**src/rtl/time_keeper_pkg.sv**
```systemverilog
// Shared definitions for the time-of-day keeper: mode encoding, BCD limits and tap index width.
package time_keeper_pkg;

  typedef enum logic [1:0] {
    ModeRun    = 2'b00,
    ModeSetHr  = 2'b01,
    ModeSetMin = 2'b10
  } mode_e;

  localparam logic [7:0] BcdMaxSec = 8'h59;
  localparam logic [7:0] BcdMaxMin = 8'h59;
  localparam logic [7:0] BcdMaxHr  = 8'h23;

  localparam int unsigned TapW = 4;

endpackage

```
**src/rtl/bcd_mod_counter.sv**
```systemverilog
// Two-digit BCD counter that wraps from MAX_BCD to 00, flagging a carry on the wrapping increment.
module bcd_mod_counter
  import time_keeper_pkg::*;
#(
  parameter logic [7:0] MAX_BCD = BcdMaxSec
) (
  input  logic       i_clk,
  input  logic       i_rst_n,
  input  logic       i_inc,
  input  logic       i_clear,
  output logic [7:0] o_value,
  output logic       o_carry
);

  logic [7:0] r_value;
  logic [7:0] w_value_next;

  assign o_carry = i_inc & ~i_clear & (r_value == MAX_BCD);
  assign o_value = r_value;

  always_comb begin
    w_value_next = r_value;
    if (i_clear) begin
      w_value_next = 8'h00;
    end else if (i_inc) begin
      if (r_value == MAX_BCD) begin
        w_value_next = 8'h00;
      end else if (r_value[3:0] == 4'd9) begin
        w_value_next = {r_value[7:4] + 4'd1, 4'd0};
      end else begin
        w_value_next = {r_value[7:4], r_value[3:0] + 4'd1};
      end
    end
  end

  always_ff @(posedge i_clk or negedge i_rst_n) begin
    if (!i_rst_n) begin
      r_value <= 8'h00;
    end else begin
      r_value <= w_value_next;
    end
  end

endmodule

```
**src/rtl/time_keeper.sv**
```systemverilog
// Turns a selected divider tap into a seconds tick and keeps a settable 24-hour BCD time of day.
module time_keeper
  import time_keeper_pkg::*;
#(
  parameter int unsigned TICKS_PER_SEC = 381,
  parameter int unsigned DEFAULT_TAP   = 0
) (
  input  logic            clk,
  input  logic            RESETn,
  input  logic [15:0]     clk_div_in,
  input  logic [TapW-1:0] tap_sel,
  input  logic            mode_pulse,
  input  logic            inc_pulse,
  output logic [7:0]      hr_bcd,
  output logic [7:0]      min_bcd,
  output logic [7:0]      sec_bcd,
  output logic [1:0]      mode,
  output logic            sec_tick
);

  localparam int unsigned PreW = (TICKS_PER_SEC > 1) ? $clog2(TICKS_PER_SEC) : 1;
  localparam logic [PreW-1:0] PreMax = PreW'(TICKS_PER_SEC - 1);

  mode_e           r_mode, w_mode_next;
  logic [TapW-1:0] r_tap_sel;
  logic            r_tap_q;
  logic [PreW-1:0] r_pre, w_pre_next;
  logic            r_sec_tick, w_tick_next;

  logic w_tap_now, w_edge, w_run_tick, w_enter_set;
  logic w_sec_carry, w_min_carry, w_hr_carry;
  logic w_sec_inc, w_min_inc, w_hr_inc;

  // A tap switch masks the edge so the mux change itself never counts as a rising edge.
  assign w_tap_now = clk_div_in[tap_sel];
  assign w_edge    = w_tap_now & ~r_tap_q & (tap_sel == r_tap_sel);

  assign w_enter_set = (r_mode == ModeRun) & mode_pulse;
  // A tick landing on the RUN -> SET_HR transition is dropped entirely, carries included.
  assign w_run_tick  = r_sec_tick & (r_mode == ModeRun) & ~mode_pulse;

  always_comb begin
    w_mode_next = r_mode;
    case (r_mode)
      ModeRun:    if (mode_pulse) w_mode_next = ModeSetHr;
      ModeSetHr:  if (mode_pulse) w_mode_next = ModeSetMin;
      ModeSetMin: if (mode_pulse) w_mode_next = ModeRun;
      default:    w_mode_next = ModeRun;
    endcase
  end

  always_comb begin
    w_pre_next  = r_pre;
    w_tick_next = 1'b0;
    if ((r_mode != ModeRun) || mode_pulse) begin
      w_pre_next = '0;
    end else if (w_edge) begin
      if (r_pre == PreMax) begin
        w_pre_next  = '0;
        w_tick_next = 1'b1;
      end else begin
        w_pre_next = r_pre + PreW'(1);
      end
    end
  end

  always_ff @(posedge clk or negedge RESETn) begin
    if (!RESETn) begin
      r_mode     <= ModeRun;
      r_tap_sel  <= TapW'(DEFAULT_TAP);
      r_tap_q    <= 1'b0;
      r_pre      <= '0;
      r_sec_tick <= 1'b0;
    end else begin
      r_mode     <= w_mode_next;
      r_tap_sel  <= tap_sel;
      r_tap_q    <= w_tap_now;
      r_pre      <= w_pre_next;
      r_sec_tick <= w_tick_next;
    end
  end

  assign w_sec_inc = w_run_tick;
  assign w_min_inc = (w_run_tick & w_sec_carry) |
                     ((r_mode == ModeSetMin) & inc_pulse & ~mode_pulse);
  assign w_hr_inc  = (w_run_tick & w_sec_carry & w_min_carry) |
                     ((r_mode == ModeSetHr) & inc_pulse & ~mode_pulse);

  bcd_mod_counter #(.MAX_BCD(BcdMaxSec)) u_sec (
    .i_clk   (clk),
    .i_rst_n (RESETn),
    .i_inc   (w_sec_inc),
    .i_clear (w_enter_set),
    .o_value (sec_bcd),
    .o_carry (w_sec_carry)
  );

  bcd_mod_counter #(.MAX_BCD(BcdMaxMin)) u_min (
    .i_clk   (clk),
    .i_rst_n (RESETn),
    .i_inc   (w_min_inc),
    .i_clear (1'b0),
    .o_value (min_bcd),
    .o_carry (w_min_carry)
  );

  // Hour carry has no consumer; the day simply wraps.
  bcd_mod_counter #(.MAX_BCD(BcdMaxHr)) u_hr (
    .i_clk   (clk),
    .i_rst_n (RESETn),
    .i_inc   (w_hr_inc),
    .i_clear (1'b0),
    .o_value (hr_bcd),
    .o_carry (w_hr_carry)
  );

  assign mode     = r_mode;
  assign sec_tick = r_sec_tick;

endmodule

```
**config.mk**
```make
export PLATFORM = ihp-sg13g2
export DESIGN_NAME = time_keeper
export DESIGN_NICKNAME = d
export VERILOG_FILES = /design/src/rtl/time_keeper_pkg.sv /design/src/rtl/bcd_mod_counter.sv /design/src/rtl/time_keeper.sv
export SDC_FILE = /design/constraint.sdc
export NUM_CORES = 1
export LEC_CHECK = 0
export BUFFER_PORTS_ARGS = -buffer_cell sg13g2_buf_2
export CORE_MARGIN = 22
export CORE_UTILIZATION = 50
export DETAILED_ROUTE_END_ITERATION = 16
export PLACE_DENSITY_LB_ADDON = 0.05
export SLEW_MARGIN = 10
export SYNTH_ARGS = -nofsm -noshare
export SYNTH_HDL_FRONTEND = slang
export SYNTH_SLANG_ARGS = --single-unit
```
**constraint.sdc**
```tcl
create_clock -name clk -period 1.61 [get_ports clk]
set_clock_uncertainty 0.1 [all_clocks]
set_input_delay 0.322 -clock clk [delete_from_list [all_inputs] [get_ports clk]]
set_output_delay 0.322 -clock clk [all_outputs]
set_load 0.01 [all_outputs]
```
Word-level counts from Yosys, hierarchy flattened
Index checks and enable logic that the tools add are counted.
- mux-type cells: 20
- equality and inequality tests: 13
- shift-type cells: 0
- $add $sub $neg: 7
- divide/modulo/power cells: 0
- $mul: 0
- magnitude comparators: 1
- bitwise logic cells: 19
- reductions and logical operators: 12
- operators with widths (kind ; number):
    $mux W8 ; 8
    $mux W9 ; 3
    $add A4 B1 Y4 const B ; 6
    $eq A8 B7 Y1 const B ; 2
    $and A1 B1 Y1 ; 14
    $eq A4 B4 Y1 const B ; 3
    $reduce_bool A2 Y1 ; 5
    $add A9 B1 Y9 const B ; 1
    $eq A9 B9 Y1 const B ; 1
    $eq A8 B6 Y1 const B ; 1
    $mux W2 ; 3
    $ne A2 B2 Y1 const B ; 3
    $pmux W2 S3 ; 1
    $reduce_and A2 Y1 ; 3
    $lt A4 B5 Y1 const B ; 1
    $bmux W1 S4 ; 1
    $eq A4 B4 Y1 ; 1
    $mux W1 ; 4
    $not A1 Y1 ; 3
    $reduce_and A3 Y1 ; 1
    $reduce_bool A3 Y1 ; 1
    $eq A2 B1 Y1 const B ; 1
    $eq A2 B2 Y1 const B ; 1
    $logic_not A2 Y1 ; 1
    2 further kinds ; 3
- bits in registers: 41
- ROM bits: 0
- bits in latches: 0
- logic and storage cells: 83
- memory bits (writable): 0
- output and inout bits: 27
- memories kept: 0

Depth between registers and ports, before layout
Gate-level depths: netlist of the first run.
- word-level depth: 11
- mapped depth: 7

Cells and area by module
Synthesis of the first run repeated with hierarchy kept, for this count alone.
- cell total of the unflattened synthesis: 258
- area, all modules: 4407.1 um^2
- modules (own cells, without submodules) (module ; sequential area each (um^2) ; instances ; cells each ; area each (um^2)):
    time_keeper ; 832.8 ; 1 ; 107 ; 1974.0
    bcd_mod_counter at u_min ... ; 391.9 ; 2 ; 50 ; 814.7
    bcd_mod_counter at u_hr ; 391.9 ; 1 ; 51 ; 803.8

Least setup slack after synthesis of the first run
OpenSTA, ideal clock, no wires.
- path kind: input port to flip-flop
- start: in mode_pulse
- end: reg u_min.r_value[7], in the netlist u_min.o_value[7]
- path slack: -16 ps
- arrival: 1402 ps
- data required time: 1386 ps
- stages: 7
- library setup time: 124 ps
- path through: buf_8 -> nor3_2 -> nand4_1 -> o21ai_1 -> and2_2 -> and4_1 -> xor2_1
- word-level cells in the longest chain between the ends: 7
- RTL lines (what ; RTL line ; text):
    start: declaration ; time_keeper.sv:12 ; input logic mode_pulse,
    $not A1 Y1 or $and A1 B1 Y1 (tied branches) ; time_keeper.sv:40, time_keeper.sv:85, time_keeper.sv:38 ;
    $and A1 B1 Y1 or $not A1 Y1 (tied branches) ; time_keeper.sv:40, bcd_mod_counter.sv:18 ;
    $and A1 B1 Y1 (2 in a row) ; bcd_mod_counter.sv:18 ; assign o_carry = i_inc & ~i_clear & (r_value == MAX_BCD);
    $and A1 B1 Y1 ; time_keeper.sv:84 ; assign w_min_inc = (w_run_tick & w_sec_carry) |
    $or A1 B1 Y1 (*) ; time_keeper.sv:84 ;
    $reduce_and A2 Y1 (no source line) (*) ; -- ;
    end signal: assignment ; bcd_mod_counter.sv:40 ; r_value <= w_value_next;
    end: declaration ; bcd_mod_counter.sv:15 ; logic [7:0] r_value;
Mark *: on every way between the ends. The rest lies on a longest branch, timed or not.
A chain may end at the register's enable or synchronous reset.

Worst setup path in the final report of the first run
- start: reg u_sec.r_value[3], in the netlist u_sec.o_value[3]
- end: reg u_min.r_value[1], in the netlist u_min.o_value[1]
- word-level cells in the longest chain between the ends: 4
- RTL lines (what ; RTL line):
    start: declaration ; bcd_mod_counter.sv:15
    start signal: assignment ; bcd_mod_counter.sv:40
    $eq A8 B7 Y1 ; bcd_mod_counter.sv:18
    $and A1 B1 Y1 ; bcd_mod_counter.sv:18
    $and A1 B1 Y1 ; time_keeper.sv:84
    $or A1 B1 Y1 ; time_keeper.sv:84
Every way passes these cells.

==> out/metrics.cfg, run 1 <==
[grt]
grt_pass1_wl_um=11700
grt_pass1_vias=1875
grt_max_degree=9
grtUsageTotal_pct=5.94
antenna_found_initial=0
overflow=0

[critical_path]
path_class=reg -> reg
critPathTopFamily=simple AND/OR/NAND/NOR gates
cp_cell_sequence=nor2b_1 > nand4_1 > o21ai_1 > buf_1 > nand2_1 > nor3_1 > a21o_1
required_ns=1.63
start_kind=register
crit_buf_inv=1
slowest_stage=dfrbpq_1
r2r_setup_slack_ns=0.17
critical_path.endpoint_type=register
arrival_ns=1.46
cpPeakStageDelay_ns=0.23
path_max_fanout=5

[outcome]
outcome=finished clean

[power_and_ir_drop]
p_total_w=0.00264
peakVddDrop_mv=5.07
p_per_area_nw_per_um2=563
p_leak_nw=211

[sta]
finalSetupViolations=0
period_minus_slack_ns=1.44
fmax_mhz=696
finalWorstSetupSlack_ns=0.174
slew_violations=0
worst_pin_slew_ns=0.324
fin_crit_sh_pct=89.2
slew_headroom_pct=87.1
hold_viol=0
fin_setup_tns_ns=0
drv_fanout=0
rsz0062_at_grt=false

[placed_design]
placed_area_sq_um=4510
dpl.cell_count=290
hpwl_um=5600
gp_congestion=0.581
port_buffers=50
preCtsSetupSlack_ns=0.0211

[routing]
routed_wl_um=7250
drcViolationCount=0
wl_metal2_um=3890
final_antenna_net_count=0
first_iter_violations=115
wl_metal4_um=62
metal3WireLength_um=3300
via_count=1776
first_pass_iters=4
wire_per_inst_um=23.7
via_per_inst=5.80

[die]
die_area_sq_um=17800
start_util_pct=51.6
coreArea_sq_um=7720
taps=0
dieWidth_um=133
die_height_um=133
io_pins=51
std_cell_rows=23

[cts]
clock_latency_ns=0.24
post-cts-setup-buffers=0
cts_tree=built
cts_resized=0
clk_path_buf_depth=2
cts_inserted_buffers=9
cts_hold_buf=0
cts-root-buf=buf_4
numClockSinks=41
ctsHtreeMaxLevel=3
clk_pin_slew_worst_paths_ns=0.05

[cells_and_area]
final_cells=306
n_antenna_cell=0
syn_to_final_growth_pct=17.6
drive_gt1_share_pct=20.9
nets=325
fill_cells=420
fin_area_sq_um=4680

[synthesis]
yosysWarnings=1
syn_nets=252
syn_avg_cell_area_sq_um=17.5
ys_ff_latch=41
synth_area_sq_um=3980
synth_cells=228
seq_area_frac_synth_pct=50.4
ys_types=32

[min_path]
hold_class=in -> reg

[flow_run]
maxCapViolCount=0

[sequential cells by signal, indices dropped and copies added (netlist names)]
| signal | cells |
|---|---|
| sec_tick | 1 |
| u_sec.o_value | 8 |
| r_pre | 9 |
| u_min.o_value | 8 |
| r_tap_q | 1 |
| r_tap_sel | 4 |
| u_hr.o_value | 8 |
| mode | 2 |
[Yosys cell counts (all sizes together)]
cell    count  area [sq um]
dfrbpq     41          2010
or2         2          18.1
nor2b      13           118
mux2        6           109
and4        4          58.1
o21ai      22           200
nor2       14           102
and2       10          92.5
nor4        4          43.5
nor3        9          88.9
xor2        9           131
nand2      19           138
xnor2       3          43.5
or3         2          25.4
nand4       6          65.3
nand2b      9          87.1
mux4        4           152
nand3      10          90.7
a22oi       1          10.8
and3        5          63.5
a221oi      1          14.5
nand3b      3          38.1
or4         1          14.5
buf         3          39.9
a21oi      15           136
inv         8          43.5
a21o        4          50.8
[report_power, final]
part	switching (W)	internal, W	total [W]
logic	0.000266	0.000242	0.000507
clock network	0.000245	0.000218	0.000464
registers	0.000102	0.00156	0.00167
[final cells by class]
| type | instances | area [sq um] | area share [%] |
|---|---|---|---|
| inverters | 8 | 43.5 | 0.930 |
| clock inverters | 7 | 38.1 | 0.814 |
| multi-input cells | 176 | 1890 | 40.4 |
| flip-flops and latches | 41 | 2010 | 42.9 |
| repair buffers | 65 | 572 | 12.2 |
| clock buffers | 9 | 131 | 2.79 |
[cells by family (layout without fill, tap and decap cells)]
family / after synthesis / after routing / share of synthesized area (%)
simple gates: 111 / 111 / 26.2
compound gates: 43 / 43 / 10.3
flops: 41 / 41 / 50.4
xor+xnor: 12 / 12 / 4.37
buf+inv: 11 / 89 / 2.10
mux: 10 / 10 / 6.56
[path summary, 6_finish.rpt]
path                                    end  cells past startpoint              from
min in group asynchronous          r_pre[8]                      1            RESETn
max in group asynchronous      r_tap_sel[3]                      3            RESETn
min reg2reg                u_min.o_value[7]                      1  u_min.o_value[7]
min                            r_tap_sel[2]                      1        tap_sel[2]
max reg2reg                u_min.o_value[1]                      7  u_sec.o_value[3]
max                        u_min.o_value[1]                      7  u_sec.o_value[3]
[cells in the final DEF, fill, tap and decap left out, drive strengths merged, types with 9 or more instances in the layout]
| cell | netlist | routed |
|---|---|---|
| inv | 8 | 15 |
| nor2b | 13 | 13 |
| nor2 | 14 | 14 |
| and2 | 10 | 10 |
| o21ai | 22 | 22 |
| a21oi | 15 | 15 |
| nor3 | 9 | 9 |
| nand2 | 19 | 19 |
| dfrbpq | 41 | 41 |
| buf | 3 | 74 |
| xor2 | 9 | 9 |
| nand3 | 10 | 10 |
| nand2b | 9 | 9 |
[metrics by stage]
step | util, % | hold WS (ns)
finish | 60.7 | 0.102
global route | 60.7 | 0.0739
CTS | 60.7 | 0.0929
detailed placement | 58.5 | 0.182
global placement | 58.5 | 0.181
floorplan | - | 0.173
[per-layer routing]
| metal | vias to the layer above | GRT usage [%] | share of wire, % |
|---|---|---|---|
| Metal4 | 0 | 0 | 0.86 |
| Metal3 | 17 | 9.51 | 45 |
| Metal1 | 995 | - | - |
| Metal5 | - | 0 | 0 |
| Metal2 | 764 | 14.9 | 54 |
Power figures use the tool's default switching activity.
==> run 2, diff against run 1 <==
Settings changed: CAP_MARGIN set to 10, HOLD_SLACK_MARGIN set to 0.15, SLEW_MARGIN 10 to not set.
==> out/metrics.cfg, run 2 (synthesis results as in run 1) <==
[routing]
first_pass_iters=4  ; unchanged
routed_wl_um=7300  ; +0.66%
wire_per_inst_um=23.5  ; -0.64%
first_iter_violations=118  ; +2.6%
via_count=1789  ; +0.73%
drcViolationCount=0  ; unchanged
via_per_inst=5.77  ; -0.57%
final_antenna_net_count=0  ; unchanged

[flow_run]
maxCapViolCount=0  ; unchanged

[sta]
rsz0062_at_grt=false
drv_fanout=0  ; unchanged
slew_headroom_pct=87.1  ; about the same
period_minus_slack_ns=1.44  ; +0.00162 ns
finalSetupViolations=0  ; unchanged
worst_pin_slew_ns=0.324  ; +0.000252 ns
fin_setup_tns_ns=0  ; unchanged
slew_violations=0  ; unchanged
hold_viol=0  ; unchanged
fin_crit_sh_pct=89.3  ; +0.10 points
fmax_mhz=696  ; -0.11%

[critical_path]
start_kind=input port
reg2reg_from=u_sec.o_value[3]
cp_cell_sequence=dlygate4sd3_1 > buf_2 > and2_1 > a22oi_1 > nand2b_1 > or4_1 > o21ai_1
arrival_ns=1.44  ; -0.02 ns
startpoint=tap_sel[2]
critPathTopFamily=simple AND/OR/NAND/NOR gates
critical_path.endpoint_type=register
path_max_fanout=8  ; +3
required_ns=1.62  ; about the same
cpPeakStageDelay_ns=0.34  ; +0.11 ns
slowest_stage=dlygate4sd3_1
crit_buf_inv=2  ; +1
path_class=in -> reg

[grt]
grtUsageTotal_pct=5.96  ; +0.023 points
antenna_found_initial=0  ; unchanged
grt_pass1_vias=1882  ; +0.37%
grt_pass1_wl_um=11700  ; +0.43%
overflow=0  ; unchanged
grt_max_degree=9  ; unchanged

[power_and_ir_drop]
peakVddDrop_mv=5.07  ; about the same
p_total_w=0.00264  ; +0.26%
p_leak_nw=208  ; -1.7%
p_per_area_nw_per_um2=557  ; -1.1%

[cells_and_area]
final_common_cell=buf_2
nets=329  ; +1.2%
drive_gt1_share_pct=20.6  ; -0.27 points
n_antenna_cell=0  ; unchanged
fin_area_sq_um=4750  ; +1.4%
seq_area_sq_um=2010  ; unchanged
post-route-util_pct=61.5  ; +0.85 points
multi_input_area_sq_um=1890  ; unchanged
fill_cells=420  ; unchanged
most-common-layout-cells=buf_2 (51), dfrbpq_1 (41), o21ai_1 (22)
syn_to_final_growth_pct=19.2
largest_reg_flops=9  ; unchanged
final_cells=310  ; +1.3%
regMostFlops=r_pre

[outcome]
outcome=finished clean

[cts]
cts_resized=0  ; unchanged
ctsHtreeMaxLevel=3  ; unchanged
clk_path_buf_depth=2  ; unchanged
clk_pin_slew_worst_paths_ns=0.05  ; about the same
cts_hold_buf=4  ; +4
cts-root-buf=buf_4
post-cts-setup-buffers=0  ; unchanged
numClockSinks=41  ; unchanged
cts_inserted_buffers=9  ; unchanged
clock_latency_ns=0.24  ; about the same
cts_tree=built

[placed_design]
port_buffers=50  ; unchanged
hpwl_um=5600  ; unchanged
placed_area_sq_um=4510  ; unchanged
dpl.cell_count=290  ; unchanged
gp_congestion=0.581  ; unchanged

[die]
start_util_pct=51.6  ; unchanged
taps=0  ; unchanged
io_pins=51  ; unchanged
dieWidth_um=133  ; unchanged
coreArea_sq_um=7720  ; unchanged
std_cell_rows=23  ; unchanged
die_height_um=133  ; unchanged
die_area_sq_um=17800  ; unchanged

[min_path]
hold_class=in -> async

run 2: per-stage QoR:
step	worst slack, ns	hold slack (ns)
finish	0.172	0.183
global placement	0.0565	0.181
detailed placement	0.0211	0.182
CTS	0.178	0.181
floorplan	0.00342	0.173
global route	0.0688	0.166
run 2: power breakdown:
group	switching, W	internal [W]
Clock	0.000246	0.000218
Combinational	0.000267	0.000247
Sequential	0.000102	0.00156
run 2: per-layer routing:
metal | wire (um) | GRT usage [%] | vias up
Metal4 | 65 | 0 | 0
Metal2 | 3930 | 15.0 | 773
Metal1 | - | - | 1003
Metal3 | 3300 | 9.51 | 13
Metal5 | 0 | 0 | -
run 2: cell type report:
| class | instances | share of cell area, % |
|---|---|---|
| sequential | 41 | 42.3 |
| multi-input combinational | 176 | 39.8 |
| timing repair buffer | 69 | 13.4 |
| clock buffer | 9 | 2.75 |
| inverter | 8 | 0.917 |
| clock inverter | 7 | 0.802 |
run 2: worst paths after layout:
path                               endpoint  cells past startpoint  slack, ns
setup reg to reg           u_min.o_value[1]                      7       0.17
hold reg to reg            u_min.o_value[7]                      1       0.19
setup / recovery                   r_pre[5]                      7       0.17
max in group asynchronous      r_tap_sel[3]                      3       0.78
min in group clk           u_min.o_value[7]                      1       0.19
hold / removal                     r_pre[8]                      1       0.18
==> run 3, diff against run 2 <==
Settings changed: CELL_PAD_IN_SITES_DETAIL_PLACEMENT set to 1, CELL_PAD_IN_SITES_GLOBAL_PLACEMENT set to 1, CORE_UTILIZATION 50 to 39.
==> out/metrics.cfg, run 3 (synthesis results as in run 1) <==
[outcome]
outcome=finished clean

[sta]
period_minus_slack_ns=1.45  ; +0.0114 ns
fmax_mhz=690  ; -0.79%
worst_pin_slew_ns=0.373  ; +0.0494 ns
slew_violations=0  ; unchanged
finalWorstSetupSlack_ns=0.161  ; -0.0114 ns
rsz0062_at_grt=false
fin_setup_tns_ns=0  ; unchanged
fin_crit_sh_pct=90.0  ; +0.71 points
drv_fanout=0  ; unchanged
slew_headroom_pct=85.1  ; -2.0 points
finalSetupViolations=0  ; unchanged
hold_viol=0  ; unchanged

[cts]
post-cts-setup-buffers=0  ; unchanged
clk_pin_slew_worst_paths_ns=0.04  ; about the same
cts-root-buf=buf_4
clock_latency_ns=0.23  ; about the same
cts_inserted_buffers=9  ; unchanged
ctsHtreeMaxLevel=3  ; unchanged
cts_tree=built
clk_path_buf_depth=2  ; unchanged
numClockSinks=41  ; unchanged

[die]
io_pins=51  ; unchanged
taps=0  ; unchanged
die_area_sq_um=21000  ; +19%
die_height_um=145  ; +8.9%
start_util_pct=40.2  ; -11 points
coreArea_sq_um=9910  ; +28%
std_cell_rows=26  ; +13%
dieWidth_um=145  ; +8.9%

[cells_and_area]
n_antenna_cell=0  ; unchanged
post-route-util_pct=48.2  ; -13 points
regMostFlops=r_pre
largest_reg_flops=9  ; unchanged
fin_area_sq_um=4780  ; +0.57%
nets=332  ; +0.91%
most-common-layout-cells=buf_2 (54), dfrbpq_1 (41), o21ai_1 (22)
final_cells=313  ; +0.97%
drive_gt1_share_pct=21.4  ; +0.76 points
final_common_cell=buf_2
syn_to_final_growth_pct=19.9

[routing]
drcViolationCount=0  ; unchanged
via_count=1854  ; +3.6%
routed_wl_um=8020  ; +9.8%
first_iter_violations=76  ; -36%
final_antenna_net_count=0  ; unchanged
first_pass_iters=4  ; unchanged
wire_per_inst_um=25.6  ; +8.8%
via_per_inst=5.92  ; +2.6%

[critical_path]
required_ns=1.61  ; about the same
path_max_fanout=8  ; unchanged
start_kind=input port
slowest_stage=dlygate4sd3_1
cp_cell_sequence=dlygate4sd3_1 > buf_2 > nor2_1 > a22oi_1 > nand2b_1 > or4_1 > o21ai_1
path_class=in -> reg
critical_path.endpoint_type=register
cpPeakStageDelay_ns=0.36  ; +0.02 ns
arrival_ns=1.45  ; about the same

[power_and_ir_drop]
swShare_pct=23.3  ; about the same
pwr-share-comb_pct=19.8  ; +0.4 points
peakVddDrop_mv=4.20  ; -17%
power.share.clock_pct=17.2  ; -0.4 points
p_int_w=0.00203  ; +0.14%
p_switching_w=0.000616  ; +0.13%
p_per_area_nw_per_um2=555  ; -0.43%
p_seq_share_pct=63.0  ; about the same
p_leak_nw=316  ; +52%

[placed_design]
port_buffers=50  ; unchanged
dpl.cell_count=293  ; +1.0%
hpwl_um=6290  ; +12%
gp_congestion=0.570  ; -1.9%
placed_area_sq_um=4540  ; +0.60%
preCtsSetupSlack_ns=-0.0311  ; -0.0521 ns

[min_path]
hold_class=in -> async

[flow_run]
maxCapViolCount=0  ; unchanged

[grt]
antenna_found_initial=0  ; unchanged
overflow=0  ; unchanged
grtUsageTotal_pct=5.41  ; -0.55 points
grt_pass1_wl_um=12900  ; +9.6%
grt_max_degree=9  ; unchanged
grt_pass1_vias=2005  ; +6.5%

==> run 3: cell types whose count changed in the layout (fill, tap and decap cells not counted), sizes merged <==
cell,previous run,this run
buf,74,77
==> run 3: worst paths after layout <==
kind                       cells after the start        startpoint                to  slack (ns)
max reg2reg                                    7  u_sec.o_value[3]   u_hr.o_value[3]        0.16
max in group asynchronous                      3            RESETn      r_tap_sel[2]        0.85
min in group clk                               1  u_min.o_value[7]  u_min.o_value[7]        0.19
max                                            7        tap_sel[2]          r_pre[5]        0.16
min                                            1            RESETn          r_pre[5]        0.19
min reg2reg                                    1  u_min.o_value[7]  u_min.o_value[7]        0.19
==> run 3: cell type report <==
| class | instances | area (sq um) |
|---|---|---|
| clock buffers | 9 | 131 |
| inverters | 8 | 43.5 |
| flip-flops and latches | 41 | 2010 |
| clock inverters | 7 | 38.1 |
| multi-input cells | 176 | 1890 |
| fillers | 679 | 5130 |
| repair buffers | 72 | 664 |
==> run 3: repair_timing <==
item	CTS	global route
setup endpoints to repair	0	0
hold buffers	4	0
endpoints found under the hold margin	4	0
resized for setup	0	0
==> run 3: routing by layer <==
| metal | wire length [um] | global-route usage [%] | vias to the layer above |
|---|---|---|---|
| Metal3 | 3650 | 8.65 | 21 |
| Metal2 | 4260 | 13.6 | 822 |
| Metal5 | 0 | 0 | - |
| Metal1 | - | - | 1011 |
| Metal4 | 110 | 0 | 0 |
==> run 3: power groups by stage <==
stage	clock [W]	combinational, W	sequential [W]
floorplan	0	0.000272	0.00170
global placement	0	0.000527	0.00169
detailed placement	0	0.000530	0.00169
CTS	0.000481	0.000541	0.00167
global route	0.000521	0.000592	0.00169
finish	0.000455	0.000525	0.00167
==> run 3: worst max-delay path, delay by kind of cell <==
kind	cells	cell delay (ns)
AO/OA/AOI/OAI	2	0.12
buffers and inverters	2	0.45
AND/OR/NAND/NOR	3	0.55
==> run 3: per-stage QoR <==
stage / hold WS (ns) / power, W
2_1_floorplan: 0.173 / 0.00197
3_3_place_gp: 0.179 / 0.00222
3_5_place_dp: 0.187 / 0.00222
4_1_cts: 0.178 / 0.00269
5_1_grt: 0.165 / 0.00280
6_report: 0.190 / 0.00265
